## src/rtl/ex_muldiv_unit_if.sv

```systemverilog
// Handshake and data bundle between the ID/EX buffer and the iterative
// multiply/divide unit in the EX stage.
interface ex_muldiv_unit_if;
    logic        start;
    logic        op;
    logic        flush;
    logic [15:0] op1;
    logic [15:0] op2;
    logic [3:0]  regDes_IN;
    logic        busy;
    logic        done;
    logic [15:0] result_lo;
    logic [15:0] result_hi;
    logic [3:0]  regDes_OUT;
    logic        regWriteOUT;
    logic        R15WriteOUT;
    logic        div_by_zero;

    modport master (
        output start, op, flush, op1, op2, regDes_IN,
        input  busy, done, result_lo, result_hi, regDes_OUT,
               regWriteOUT, R15WriteOUT, div_by_zero
    );

    modport slave (
        input  start, op, flush, op1, op2, regDes_IN,
        output busy, done, result_lo, result_hi, regDes_OUT,
               regWriteOUT, R15WriteOUT, div_by_zero
    );
endinterface

```

## src/rtl/ex_muldiv_unit.sv

```systemverilog
// Iterative signed 16x16 multiply (shift-add) and 16/16 divide (restoring)
// operating on magnitudes, with a final sign-correction cycle.
module ex_muldiv_unit (
    input  logic             clk,
    input  logic             rst,
    ex_muldiv_unit_if.slave  bus
);

    typedef enum logic [1:0] {
        ST_IDLE = 2'd0,
        ST_RUN  = 2'd1,
        ST_FIX  = 2'd2,
        ST_DONE = 2'd3
    } state_t;

    function automatic logic [15:0] neg16(input logic [15:0] v);
        return 16'h0000 - v;
    endfunction

    function automatic logic [15:0] abs16(input logic [15:0] v);
        return v[15] ? neg16(v) : v;
    endfunction

    state_t      state_r;
    state_t      state_next_s;
    logic        accept_s;
    logic        div0_s;
    logic        busy_r;
    logic        done_r;
    logic [3:0]  cnt_r;
    logic        op_r;
    logic        sign_lo_r;
    logic        sign_hi_r;
    logic [3:0]  des_r;
    logic [15:0] acc_hi_r;
    logic [15:0] acc_lo_r;
    logic [15:0] mag_b_r;
    logic [15:0] result_lo_r;
    logic [15:0] result_hi_r;
    logic [3:0]  regdes_out_r;
    logic        div_by_zero_r;
    logic [15:0] mag_a_s;
    logic [15:0] mag_b_s;
    logic [16:0] mul_sum_s;
    logic [16:0] div_shift_s;
    logic [16:0] div_trial_s;
    logic [31:0] fix_prod_s;

    // Next-state decode and start acceptance
    always_comb begin
        accept_s     = 1'b0;
        div0_s       = 1'b0;
        state_next_s = state_r;
        case (state_r)
            ST_IDLE, ST_DONE: begin
                if (bus.start && !bus.flush) begin
                    accept_s = 1'b1;
                    if (bus.op && (bus.op2 == 16'h0000)) begin
                        div0_s       = 1'b1;
                        state_next_s = ST_DONE;
                    end else begin
                        state_next_s = ST_RUN;
                    end
                end else begin
                    state_next_s = ST_IDLE;
                end
            end
            ST_RUN: begin
                if (bus.flush) begin
                    state_next_s = ST_IDLE;
                end else if (cnt_r == 4'd15) begin
                    state_next_s = ST_FIX;
                end else begin
                    state_next_s = ST_RUN;
                end
            end
            ST_FIX: begin
                if (bus.flush) begin
                    state_next_s = ST_IDLE;
                end else begin
                    state_next_s = ST_DONE;
                end
            end
            default: state_next_s = ST_IDLE;
        endcase
    end

    // Per-iteration arithmetic and sign-corrected product
    always_comb begin
        mag_a_s     = abs16(bus.op1);
        mag_b_s     = abs16(bus.op2);
        mul_sum_s   = {1'b0, acc_hi_r} + (acc_lo_r[0] ? {1'b0, mag_b_r} : 17'd0);
        div_shift_s = {acc_hi_r, acc_lo_r[15]};
        div_trial_s = div_shift_s - {1'b0, mag_b_r};
        fix_prod_s  = sign_lo_r ? (32'd0 - {acc_hi_r, acc_lo_r}) : {acc_hi_r, acc_lo_r};
    end

    // State register with registered busy/done decoded from the next state
    always_ff @(posedge clk or negedge rst) begin
        if (!rst) begin
            state_r <= ST_IDLE;
            busy_r  <= 1'b0;
            done_r  <= 1'b0;
        end else begin
            state_r <= state_next_s;
            busy_r  <= (state_next_s == ST_RUN) || (state_next_s == ST_FIX);
            done_r  <= (state_next_s == ST_DONE);
        end
    end

    // Operand capture, iteration and result registers; acc_lo holds the
    // multiplier (mul) or the dividend shifting into the quotient (div).
    always_ff @(posedge clk or negedge rst) begin
        if (!rst) begin
            cnt_r         <= 4'd0;
            op_r          <= 1'b0;
            sign_lo_r     <= 1'b0;
            sign_hi_r     <= 1'b0;
            des_r         <= 4'd0;
            acc_hi_r      <= 16'h0000;
            acc_lo_r      <= 16'h0000;
            mag_b_r       <= 16'h0000;
            result_lo_r   <= 16'h0000;
            result_hi_r   <= 16'h0000;
            regdes_out_r  <= 4'd0;
            div_by_zero_r <= 1'b0;
        end else if (accept_s) begin
            op_r          <= bus.op;
            des_r         <= bus.regDes_IN;
            sign_lo_r     <= bus.op1[15] ^ bus.op2[15];
            sign_hi_r     <= bus.op ? bus.op1[15] : (bus.op1[15] ^ bus.op2[15]);
            cnt_r         <= 4'd0;
            acc_hi_r      <= 16'h0000;
            div_by_zero_r <= div0_s;
            if (bus.op) begin
                acc_lo_r <= mag_a_s;
                mag_b_r  <= mag_b_s;
            end else begin
                acc_lo_r <= mag_b_s;
                mag_b_r  <= mag_a_s;
            end
            if (div0_s) begin
                result_lo_r  <= 16'hFFFF;
                result_hi_r  <= bus.op1;
                regdes_out_r <= bus.regDes_IN;
            end else begin
                result_lo_r  <= result_lo_r;
                result_hi_r  <= result_hi_r;
                regdes_out_r <= regdes_out_r;
            end
        end else if (state_r == ST_RUN) begin
            cnt_r <= cnt_r + 4'd1;
            if (op_r) begin
                acc_hi_r <= div_trial_s[16] ? div_shift_s[15:0] : div_trial_s[15:0];
                acc_lo_r <= {acc_lo_r[14:0], ~div_trial_s[16]};
            end else begin
                acc_hi_r <= mul_sum_s[16:1];
                acc_lo_r <= {mul_sum_s[0], acc_lo_r[15:1]};
            end
        end else if ((state_r == ST_FIX) && !bus.flush) begin
            regdes_out_r <= des_r;
            if (op_r) begin
                result_lo_r <= sign_lo_r ? neg16(acc_lo_r) : acc_lo_r;
                result_hi_r <= sign_hi_r ? neg16(acc_hi_r) : acc_hi_r;
            end else begin
                result_lo_r <= fix_prod_s[15:0];
                result_hi_r <= fix_prod_s[31:16];
            end
        end else begin
            cnt_r <= cnt_r;
        end
    end

    assign bus.busy        = busy_r;
    assign bus.done        = done_r;
    assign bus.regWriteOUT = done_r;
    assign bus.R15WriteOUT = done_r;
    assign bus.result_lo   = result_lo_r;
    assign bus.result_hi   = result_hi_r;
    assign bus.regDes_OUT  = regdes_out_r;
    assign bus.div_by_zero = div_by_zero_r;

endmodule

```

## src/flat_wrapper.sv

```systemverilog
// flat-port wrapper written by rule: the top's interface ports become plain ports
module ex_muldiv_unit_flat 
  (clk, rst, bus_start, bus_op, bus_flush, bus_op1, bus_op2, bus_regDes_IN, bus_busy, bus_done, bus_result_lo, bus_result_hi, bus_regDes_OUT, bus_regWriteOUT, bus_R15WriteOUT, bus_div_by_zero);
  ex_muldiv_unit_if bus_i ();
  input  logic clk;
  input  logic rst;
  input wire logic [$bits(bus_i.start)-1:0] bus_start;
  input wire logic [$bits(bus_i.op)-1:0] bus_op;
  input wire logic [$bits(bus_i.flush)-1:0] bus_flush;
  input wire logic [$bits(bus_i.op1)-1:0] bus_op1;
  input wire logic [$bits(bus_i.op2)-1:0] bus_op2;
  input wire logic [$bits(bus_i.regDes_IN)-1:0] bus_regDes_IN;
  output wire logic [$bits(bus_i.busy)-1:0] bus_busy;
  output wire logic [$bits(bus_i.done)-1:0] bus_done;
  output wire logic [$bits(bus_i.result_lo)-1:0] bus_result_lo;
  output wire logic [$bits(bus_i.result_hi)-1:0] bus_result_hi;
  output wire logic [$bits(bus_i.regDes_OUT)-1:0] bus_regDes_OUT;
  output wire logic [$bits(bus_i.regWriteOUT)-1:0] bus_regWriteOUT;
  output wire logic [$bits(bus_i.R15WriteOUT)-1:0] bus_R15WriteOUT;
  output wire logic [$bits(bus_i.div_by_zero)-1:0] bus_div_by_zero;
  assign bus_i.start = bus_start;
  assign bus_i.op = bus_op;
  assign bus_i.flush = bus_flush;
  assign bus_i.op1 = bus_op1;
  assign bus_i.op2 = bus_op2;
  assign bus_i.regDes_IN = bus_regDes_IN;
  assign bus_busy = bus_i.busy;
  assign bus_done = bus_i.done;
  assign bus_result_lo = bus_i.result_lo;
  assign bus_result_hi = bus_i.result_hi;
  assign bus_regDes_OUT = bus_i.regDes_OUT;
  assign bus_regWriteOUT = bus_i.regWriteOUT;
  assign bus_R15WriteOUT = bus_i.R15WriteOUT;
  assign bus_div_by_zero = bus_i.div_by_zero;
  ex_muldiv_unit u_core (.clk(clk), .rst(rst), .bus(bus_i));
endmodule
```

## config.mk

```make
export PLATFORM = ihp-sg13g2
export DESIGN_NAME = ex_muldiv_unit_flat
export DESIGN_NICKNAME = d
export VERILOG_FILES = /design/src/rtl/ex_muldiv_unit_if.sv /design/src/rtl/ex_muldiv_unit.sv /design/src/flat_wrapper.sv
export SDC_FILE = /design/constraint.sdc
export NUM_CORES = 1
export LEC_CHECK = 0
export ABC_AREA = 1
export ABC_CLOCK_PERIOD_IN_PS = 4900
export BUFFER_PORTS_ARGS = -buffer_cell sg13g2_buf_2
export CORE_UTILIZATION = 33
export CTS_CLUSTER_SIZE = 8
export DETAILED_ROUTE_END_ITERATION = 10
export GPL_ROUTABILITY_DRIVEN = 1
export PLACE_DENSITY = 0.49
export SLEW_MARGIN = 0
export SYNTH_ARGS = -nofsm -noshare
export SYNTH_HDL_FRONTEND = slang
export SYNTH_SLANG_ARGS = --single-unit
```

## constraint.sdc

```tcl
create_clock -name clk -period 4.9 [get_ports clk]
set_clock_uncertainty 0.15 [all_clocks]
set_input_delay 0.49 -clock clk [delete_from_list [all_inputs] [get_ports clk]]
set_output_delay 0.49 -clock clk [all_outputs]
set_load 0.02 [all_outputs]
```

# Yosys cells after proc, flatten, opt, wreduce, memory -nomap -nowiden
# Index checks and enable logic that the tools add are counted.
[totals] ff_bits=100 latchBits=0 ramBits=0 romBits=0 input_bits=41 out_inout_bits=41 word_cells=88 n_memories=0
[op_classes] add_sub_neg=8 multipliers=0 div_mod_pow=0 n_lt_le_gt_ge=0 eq_ne=9 shift=0 n_mux=43 n_bitwise=2 n_reduce_logical=11
[op_table] operator="16-bit two-way mux" count=24
[op_table] operator="1-bit by 16-bit subtractor with 16-bit output, first input constant" count=4
[op_table] operator="32-bit two-way mux" count=1
[op_table] operator="1-bit by 32-bit subtractor with 32-bit output, first input constant" count=1
[op_table] operator="4-bit two-way mux" count=6
[op_table] operator="16-bit by 17-bit adder with 17-bit output" count=1
[op_table] operator="17-bit by 16-bit subtractor with 17-bit output" count=1
[op_table] operator="16-bit logical NOT" count=1
[op_table] operator="2-bit two-way mux" count=5
[op_table] operator="2-bit equality test, second input constant" count=4
[op_table] operator="1-bit two-way mux" count=6
[op_table] operator="2-bit case mux with 3 select lines" count=1
[op_table] operator="4-bit by 1-bit adder with 4-bit output, second input constant" count=1
[op_table] operator="2-bit by 1-bit equality test with 1-bit output, second input constant" count=2
[op_table] operator="4-bit equality test, second input constant" count=1
[op_table] operator="2-bit nonzero test" count=2
[op_table] operator="1-bit logical AND" count=3
[op_table] operator="3-bit AND reduction" count=1
[op_table] operator="2-bit logical NOT" count=1
[op_table] operator="2-bit by 1-bit inequality test with 1-bit output, second input constant" count=1
[op_table] operator="2-bit inequality test, second input constant" count=1
[op_table] operator="2-bit OR reduction" count=1
[op_table] operator="1-bit logical NOT" count=1
[op_table] operator="1-bit logical OR" count=1
[op_table] operator="2 further kinds" count=2

# Longest topological paths before layout
# Gate-level depths: netlist of run 1.
[depth] depth_word=7 mapped_depth=27 mapped_depth_nobuf=26

# Worst setup path after synthesis of run 1
# No wires, ideal clock.
[synth_timing] path_type="in2reg" from="in bus_op2[0]" to="reg u_core.regdes_out_r[3] (netlist: u_core.bus.regDes_OUT[3])" setup_time_ns=0.122 arrival_time_ns=2.089 required_ns=4.628 setup_slack_ns=2.539 cell_stages=21 n_path_buf=2 path_cell_list="inv_1 -> nand3b_1 -> nand2b_1 -> nor2_1 -> inv_1 -> nor2_1 -> inv_1 -> nor2_2 -> inv_1 -> nor2_1 -> nand2b_1 -> nor2_1 -> inv_1 -> nor3_1 -> nand2b_1 -> nor2_2 -> nand2_2 -> nand2_2 -> buf_8 -> buf_4 -> mux2_1"
[synth_between] elab_chain_cells=7
[synth_lines] item="start: declaration" line_no="flat_wrapper.sv:11" rtl="input wire logic [$bits(bus_i.op2)-1:0] bus_op2;"
[synth_lines] item="16-bit logical NOT" line_no="ex_muldiv_unit.sv:58" rtl="if (bus.op && (bus.op2 == 16'h0000)) begin"
[synth_lines] item="1-bit logical AND" line_no="ex_muldiv_unit.sv:58"
[synth_lines] item="1-bit two-way mux" line_no="ex_muldiv_unit.sv:58"
[synth_lines] item="1-bit two-way mux" line_no="ex_muldiv_unit.sv:56" rtl="if (bus.start && !bus.flush) begin"
[synth_lines] item="1-bit two-way mux" line_no="ex_muldiv_unit.sv:54" rtl="case (state_r)"
[synth_lines] item="2-bit inequality test (no source line)"
[synth_lines] item="3-bit AND reduction (no source line)"
[synth_lines] item="end signal: assignment" line_no="ex_muldiv_unit.sv:145" rtl="regdes_out_r <= bus.regDes_IN;"
[synth_lines] item="end signal: assignment" line_no="ex_muldiv_unit.sv:149" rtl="regdes_out_r <= regdes_out_r;"
[synth_lines] item="end signal: assignment" line_no="ex_muldiv_unit.sv:161" rtl="regdes_out_r <= des_r;"
[synth_lines] item="end: declaration" line_no="ex_muldiv_unit.sv:40" rtl="logic [3:0] regdes_out_r;"
# No other way between the ends.
# A chain may end at the register's enable or synchronous reset.

# Worst setup path in the final report of run 1
[layout_timing] from="reg u_core.acc_hi_r[1]" to="reg u_core.acc_hi_r[0]"
[layout_between] elab_chain_cells=5 elab_cells_between_ends=6 cone_classes="add/sub (2); mux (4)"
[layout_lines] item="start: declaration" line_no="ex_muldiv_unit.sv:35" rtl="logic [15:0] acc_hi_r;"
[layout_lines] item="start signal: assignment" line_no="ex_muldiv_unit.sv:154" rtl="acc_hi_r <= div_trial_s[16] ? div_shift_s[15:0] : div_trial_s[15:0];"
[layout_lines] item="start signal: assignment" line_no="ex_muldiv_unit.sv:157" rtl="acc_hi_r <= mul_sum_s[16:1];"
[layout_lines] item="17-bit by 16-bit subtractor with 17-bit output" line_no="ex_muldiv_unit.sv:94" rtl="div_trial_s = div_shift_s - {1'b0, mag_b_r};"
[layout_lines] item="16-bit two-way mux" line_no="ex_muldiv_unit.sv:154"
[layout_lines] item="16-bit two-way mux *" line_no="ex_muldiv_unit.sv:153" rtl="if (op_r) begin"
[layout_lines] item="16-bit two-way mux *" line_no="ex_muldiv_unit.sv:151" rtl="end else if (state_r == ST_RUN) begin"
[layout_lines] item="16-bit two-way mux *" line_no="ex_muldiv_unit.sv:127" rtl="end else if (accept_s) begin"
# Every way passes the cells marked *; elsewhere a longest branch is shown, timed or not. The select of a mux whose other input is x is not followed.

==> results of run 1 <==
-- placed cells by master, fill, tap and decap left out, types with 10 or more instances in the layout --
| cell | netlist | layout |
|---|---|---|
| nand2b_1 | 27 | 27 |
| xnor2_1 | 68 | 68 |
| nor3_1 | 20 | 20 |
| nand2_1 | 172 | 172 |
| buf_1 | 34 | 74 |
| nor2b_1 | 13 | 13 |
| nand2_2 | 23 | 23 |
| buf_2 | 17 | 81 |
| a22oi_1 | 50 | 50 |
| o21ai_1 | 89 | 89 |
| dfrbpq_1 | 100 | 100 |
| buf_16 | 1 | 16 |
| inv_1 | 122 | 134 |
| nand3_1 | 98 | 98 |
| a21oi_1 | 55 | 55 |
| nor2_1 | 75 | 75 |
| xor2_1 | 10 | 10 |
-- path summary, 6_finish.rpt --
kind	cells past startpoint	end	startpoint
worst max-delay path	25	u_core.acc_hi_r[0]$_DFFE_PN0P_	u_core.acc_hi_r[1]$_DFFE_PN0P_
worst min-delay path	2	u_core.bus.result_lo[14]$_DFFE_PN0P_	u_core.bus.result_lo[14]$_DFFE_PN0P_
worst max register to register	25	u_core.acc_hi_r[0]$_DFFE_PN0P_	u_core.acc_hi_r[1]$_DFFE_PN0P_
worst min register to register	2	u_core.bus.result_lo[14]$_DFFE_PN0P_	u_core.bus.result_lo[14]$_DFFE_PN0P_
max in group asynchronous	5	u_core.cnt_r[2]$_DFFE_PN0P_	rst
min in group asynchronous	1	u_core.acc_hi_r[14]$_DFFE_PN0P_	rst
-- worst reg2reg max path: cells and delay by family (launching register included) --
family | cells | stage delay (ns)
simple gates | 22 | 1.74
buf+inv | 2 | 0.37
flops | 1 | 0.30
xor+xnor | 1 | 0.16
-- cell families (layout without fill, tap and decap cells) --
family,Yosys count,in the layout,share of synthesized area
muxes,8,8,0.01081
AOI/OAI and AO/OA,210,210,0.1539
and+or+nand+nor,451,451,0.2799
xor gates and xnor gates,78,78,0.08434
buffers and inverters,195,314,0.1061
DFF,100,100,0.3649
-- through the flow --
step | util | area [µm²] | hold WS [ns]
floorplan | - | 13430 | 0.1193
global placement | 0.3546 | 14020 | 0.1302
detailed placement | 0.3546 | 14020 | 0.1315
CTS | 0.3752 | 14830 | 0.1416
global route | 0.3752 | 14830 | 0.1534
finish | 0.3752 | 14830 | 0.1397
-- layout make-up --
class,count,area [µm²]
fill,2655,24700
multi-input combinational,747,7103
sequential,100,4899
timing repair buffer,155,1272
clock buffer,17,749.3
inverter,130,743.9
clock inverter,12,65.32
-- power groups by stage --
stage | Sequential, mW | Clock (mW) | Combinational [mW]
after CTS | 1.56 | 0.773 | 1.32
after floorplan | 1.48 | 0 | 1.08
after detailed placement | 1.56 | 0 | 1.32
after global routing | 1.58 | 0.805 | 1.49
final | 1.55 | 0.757 | 1.32
after global placement | 1.56 | 0 | 1.32
-- sequential cells by signal (all words and copies together), names as in the netlist --
name and count:
u_core.acc_hi_r 16, u_core.acc_lo_r 16, u_core.bus.R15WriteOUT 1, u_core.bus.busy 1
u_core.bus.div_by_zero 1, u_core.bus.regDes_OUT 4, u_core.bus.result_hi 16, u_core.bus.result_lo 16
u_core.cnt_r 4, u_core.des_r 4, u_core.mag_b_r 16, u_core.op_r 1
u_core.sign_hi_r 1, u_core.sign_lo_r 1, u_core.state_r 2
-- metal layers --
metal / wire [µm] / track usage / vias to the layer above
Metal3: 15950 / 0.1391 / 128
Metal4: 870 / 0.00007753 / 0
Metal2: 16120 / 0.1771 / 3248
Metal1: - / - / 3705
Metal5: 0 / 0 / -
==> metrics, run 1 <==
die area=roughly 56000 µm²; sw frac=0.3399; reg-to-reg slack, setup=between 2 and 2.5 ns; Worst Tran Pin Value=a little under 0.5 ns; crit-path leading delay family=simple AND/OR/NAND/NOR gates; htree depth=4; first-pass GRT wire length=approximately 50000 µm; final setup vio count=0; TAP cells=0; PwrDens=about 240 nW/µm²; Post-Syn Area=between 10000 and 15000 µm²; Post-CTS Hold Fix Bufs=0; clock buffer depth=2; Rel. slew slack=0.8038; CTS Sinks=100; list of most frequent post-synthesis cells=nand2_1, inv_1, dfrbpq_1; Switch Pwr=around 1.2 mW; Yosys top cell by area=dfrbpq_1; crit end category=register; ys flop type=dfrbpq_1; Final ANT Viol Nets=0; Reg clk slew, reported paths=0.03 ns; IO buf count=between 80 and 90; GP Congestion=between 0.5 and 0.6; Mapped Cells=1042; VDD IR max=approximately 8 mV; leakage=1595 nW; Routed WL per cell=28.37 µm; starting DRC count in detailed routing=roughly 320; CP startpoint kind=register; Reg power frac=0.428; Slew Viols, Final=0; critical path's slowest cell=dfrbpq_1; drt pass-1 iters=5; run status=finished, violations left; DRC viols=0; final count of hold timing violations=0; most common cell in the netlist=nand2_1; Synth top area share=0.3649; drt total wl=about 33000 µm; latest clock arrival within the worst-skew pair=approximately 0.30 ns; chip width=around 240 µm; WS Path Type=register to register; vias in the first global route=7334; max cap viols=0; Bufs and invs on worst path=2; Post-Layout Cell Count=~1200; Setup Buffers After CTS=0; post-cts gate resize count=0; Hold WC Path Type=register to register; WP data required=4.94 ns; vias=a little over 7000; IO Pins=82; Yosys reg bits=100; Internal=2.392 mW; pre-CTS setup slack=1.872 ns; Synth Net Count=1083; Final #Nets=1192; Clock Power Share=0.209; CP Max Fanout=8; num rows=52; yosys warns=1; final period utilization=0.5776; largest net degree at the start of global routing=17; Core ar.=between 30000 and 40000 µm²; RSZ-0062 raised after global routing=no; CTS tree=built; Power Total=around 3.6 mW; Inserted Clock Buffers=17; max-fanout violation count=1; die height=roughly 240 µm; min cycle time layout=between 2 and 3 ns; Arr. time, crit path=between 2 and 3 ns; failing checks=max-fanout violations; library cells used by synthesis=32; Mean Syn Cell Area=between 10 and 15 µm²; gr ovfl total=0; combinational share of power=0.363; ratio of cells with drive above 1 in the final layout=0.1240; n_diodes=0; final setup TNS=0 ns; sequential share of the synthesized area=0.3649; via density per instance=6.099; Root Buffer=buf_8; GRT Total Usage=0.07829; Initial Utilization=0.3396; worst setup margin=between 2 and 2.5 ns; CP max stage delay=0.30 ns; ranking of synthesized cells by area=dfrbpq_1, nand2_1, xnor2_1, nand3_1, o21ai_1; dpl cells=between 1000 and 1500; Area Growth Syn to Fin=10.47%; Fmax=about 0.35 GHz; DP HPWL=26930 µm; initial antenna violation count=0
(Power assumes the default switching activity.)
==> run 2, diff against run 1 <==
--- a/config.mk
+++ b/config.mk
@@ -6,7 +6,7 @@
 export NUM_CORES = 1
 export LEC_CHECK = 0
 export ABC_AREA = 1
-export ABC_CLOCK_PERIOD_IN_PS = 4900
+export ABC_CLOCK_PERIOD_IN_PS = 2650
 export BUFFER_PORTS_ARGS = -buffer_cell sg13g2_buf_2
 export CORE_UTILIZATION = 33
 export CTS_CLUSTER_SIZE = 8
==> constraint.sdc (replaced) <==
create_clock -name clk -period 2.65 [get_ports clk]
set_clock_uncertainty 0.15 [all_clocks]
set_input_delay 0.265 -clock clk [delete_from_list [all_inputs] [get_ports clk]]
set_output_delay 0.265 -clock clk [all_outputs]
set_load 0.02 [all_outputs]
==> metrics, run 2 (synthesized netlist as in run 1, its figures left out) <==
DR WL Metal4=734 µm (-16%); grt Metal2 use=0.1843 (+0.007210); dpl cells=1148 (+1.4%); GRT Total Usage=0.08124 (+0.002946); WS Path Type=register to register; Area Growth Syn to Fin=13.15%; leakage=1571 nW (-1.5%); starting DRC count in detailed routing=292 (-8.5%); DRC viols=0 (unchanged); Final #Nets=1223 (+2.6%); fillers=2672 (+0.64%); hold_ws=0.06812 ns (-0.07161 ns); final period utilization=0.9299 (+0.3523); Metal3 routed WL=16510 µm (+3.5%); vias in the first global route=7464 (+1.8%); RSZ-0062 raised after global routing=no; CP Max Fanout=8 (unchanged); WP data required=2.69 ns (-2.25 ns); r2r startpoint=u_core.mag_b_r[2]$_DFFE_PN0P_; initial antenna violation count=0 (unchanged); CTS tree=built; pre-CTS setup slack=0.06098 ns (-1.811 ns); reg-to-reg slack, setup=0.19 ns (-1.88 ns); Global Route Metal4 Usage=0.0005427 (+0.0004652); largest net degree at the start of global routing=17 (unchanged); GP Congestion=0.5256 (+0.98%); gr ovfl total=0 (unchanged); final setup vio count=0 (unchanged); Reg clk slew, reported paths=0.03 ns (about the same); R2R depth=24 (-4.0%); most frequent cells in the layout=nand2_1, inv_1, nand3_1; IO buf count=81 (unchanged); multi-input logic area=7114 µm² (+0.15%); IO Pins=82 (unchanged); final setup TNS=0 ns (unchanged); final non-filler cell area=15190 µm² (+2.4%); Slew Viols, Final=0 (unchanged); vias=7226 (+2.0%); most common cell after layout, fill and taps aside=nand2_1; PwrDens=454.5 nW/µm² (+86%); Arr. time, crit path=2.50 ns (-0.37 ns); die area=56030 µm² (unchanged); dpl cell area=14180 µm² (+1.1%); drt total wl=34040 µm (+3.4%); Power Total=6.904 mW (+90%); Inserted Clock Buffers=17 (unchanged); clock buffer depth=2 (unchanged); DP HPWL=27690 µm (+2.8%); fin util=0.3843 (+0.009087); Root Buffer=buf_8; min cycle time layout=2.464 ns (-0.3659 ns); run status=finished, violations left; failing checks=max-fanout violations; CP startpoint kind=register; latest clock arrival within the worst-skew pair=0.30 ns (about the same); VDD IR max=6.525 mV (-20%); Core ar.=39530 µm² (unchanged); Post-Layout Cell Count=1192 (+2.7%); TAP cells=0 (unchanged); Routed WL per cell=28.56 µm (+0.68%); final count of hold timing violations=0 (unchanged); RR Endpoint=u_core.acc_hi_r[11]$_DFFE_PN0P_; chip width=236.7 µm (unchanged); drt pass-1 iters=5 (unchanged); Metal3 track demand over resource=0.1435 (+0.004433); Initial Utilization=0.3396 (unchanged); Rel. slew slack=0.8755 (+0.07164); via density per instance=6.062 (-0.61%); Hold WC Path Type=primary input to async pin; Reg area=4906 µm² (+0.15%); Worst Tran Pin Value=0.3123 ns (-0.1796 ns); max cap viols=0 (unchanged); worst setup margin=0.1857 ns (-1.884 ns); htree depth=4 (unchanged); GR peak layer=Metal2; die height=236.7 µm (unchanged); Fmax=0.4058 GHz (+15%); Metal2 Routed Length=16800 µm (+4.2%); max-fanout violation count=1 (unchanged); Final ANT Viol Nets=0 (unchanged); n_diodes=0 (unchanged); num rows=52 (unchanged); crit end category=register; ratio of cells with drive above 1 in the final layout=0.1359 (+0.01188); CTS Sinks=100 (unchanged); first-pass GRT wire length=51380 µm (+2.6%)
==> run 2: power by group <==
group	switching, mW	internal (mW)	total, mW
Sequential	0.320	2.55	2.87
Combinational	1.53	1.07	2.61
Clock	0.501	0.918	1.42
==> run 2: timing repair <==
item	in CTS	in global routing
hold endpoints to repair	4	0
gates resized for setup	0	15
setup buffers	0	12
setup endpoints to repair	0	21
hold buffers	4	0
==> run 2: area by class of cell <==
type / count / share of cell area
flip-flops and latches: 100 / 0.3229
clock inverters: 12 / 0.004300
multi-input cells: 747 / 0.4683
repair buffers: 186 / 0.1062
inverters: 130 / 0.04897
clock buffers: 17 / 0.04933
==> run 2: worst max path at each step <==
stage,start,endpoint,slack [ns],depth (start not counted)
after floorplan,u_core.acc_hi_r[1]$_DFFE_PN0P_,u_core.acc_hi_r[13]$_DFFE_PN0P_,0.45,25
after CTS,u_core.acc_hi_r[0]$_DFFE_PN0P_,u_core.acc_hi_r[0]$_DFFE_PN0P_,0.07,26
after global routing,u_core.mag_b_r[2]$_DFFE_PN0P_,u_core.acc_hi_r[11]$_DFFE_PN0P_,0.007,24
after detailed placement,bus_op2[0],u_core.bus.result_lo[15]$_DFFE_PN0P_,0.06,23
final,u_core.mag_b_r[2]$_DFFE_PN0P_,u_core.acc_hi_r[11]$_DFFE_PN0P_,0.19,24
after global placement,bus_op2[0],u_core.bus.result_lo[15]$_DFFE_PN0P_,0.05,23
==> run 2: layer usage <==
layer   part of all wire  up-vias
Metal5                 0        -
Metal4             0.022        0
Metal3              0.48      112
Metal2              0.49     3345
Metal1                 -     3769
==> run 2: worst max-delay path, cell delays in order (launching register included) <==
cell,delay (ns)
dfrbpq_1,0.23
xnor2_1,0.14
nor2b_2,0.14
nor2b_2,0.05
nand2_2,0.04
nand3_1,0.11
nand2_2,0.06
nand3_1,0.10
nand2_2,0.05
nand3_1,0.11
nand2_2,0.06
nand3_1,0.11
nand2_2,0.06
nand3_1,0.12
nand2_2,0.05
nand3_1,0.10
nand2_2,0.07
nand2_2,0.06
nand2_2,0.04
nand2_2,0.13
buf_1,0.10
nand3_1,0.04
nand3_1,0.13
nand2_1,0.07
nand2_2,0.04
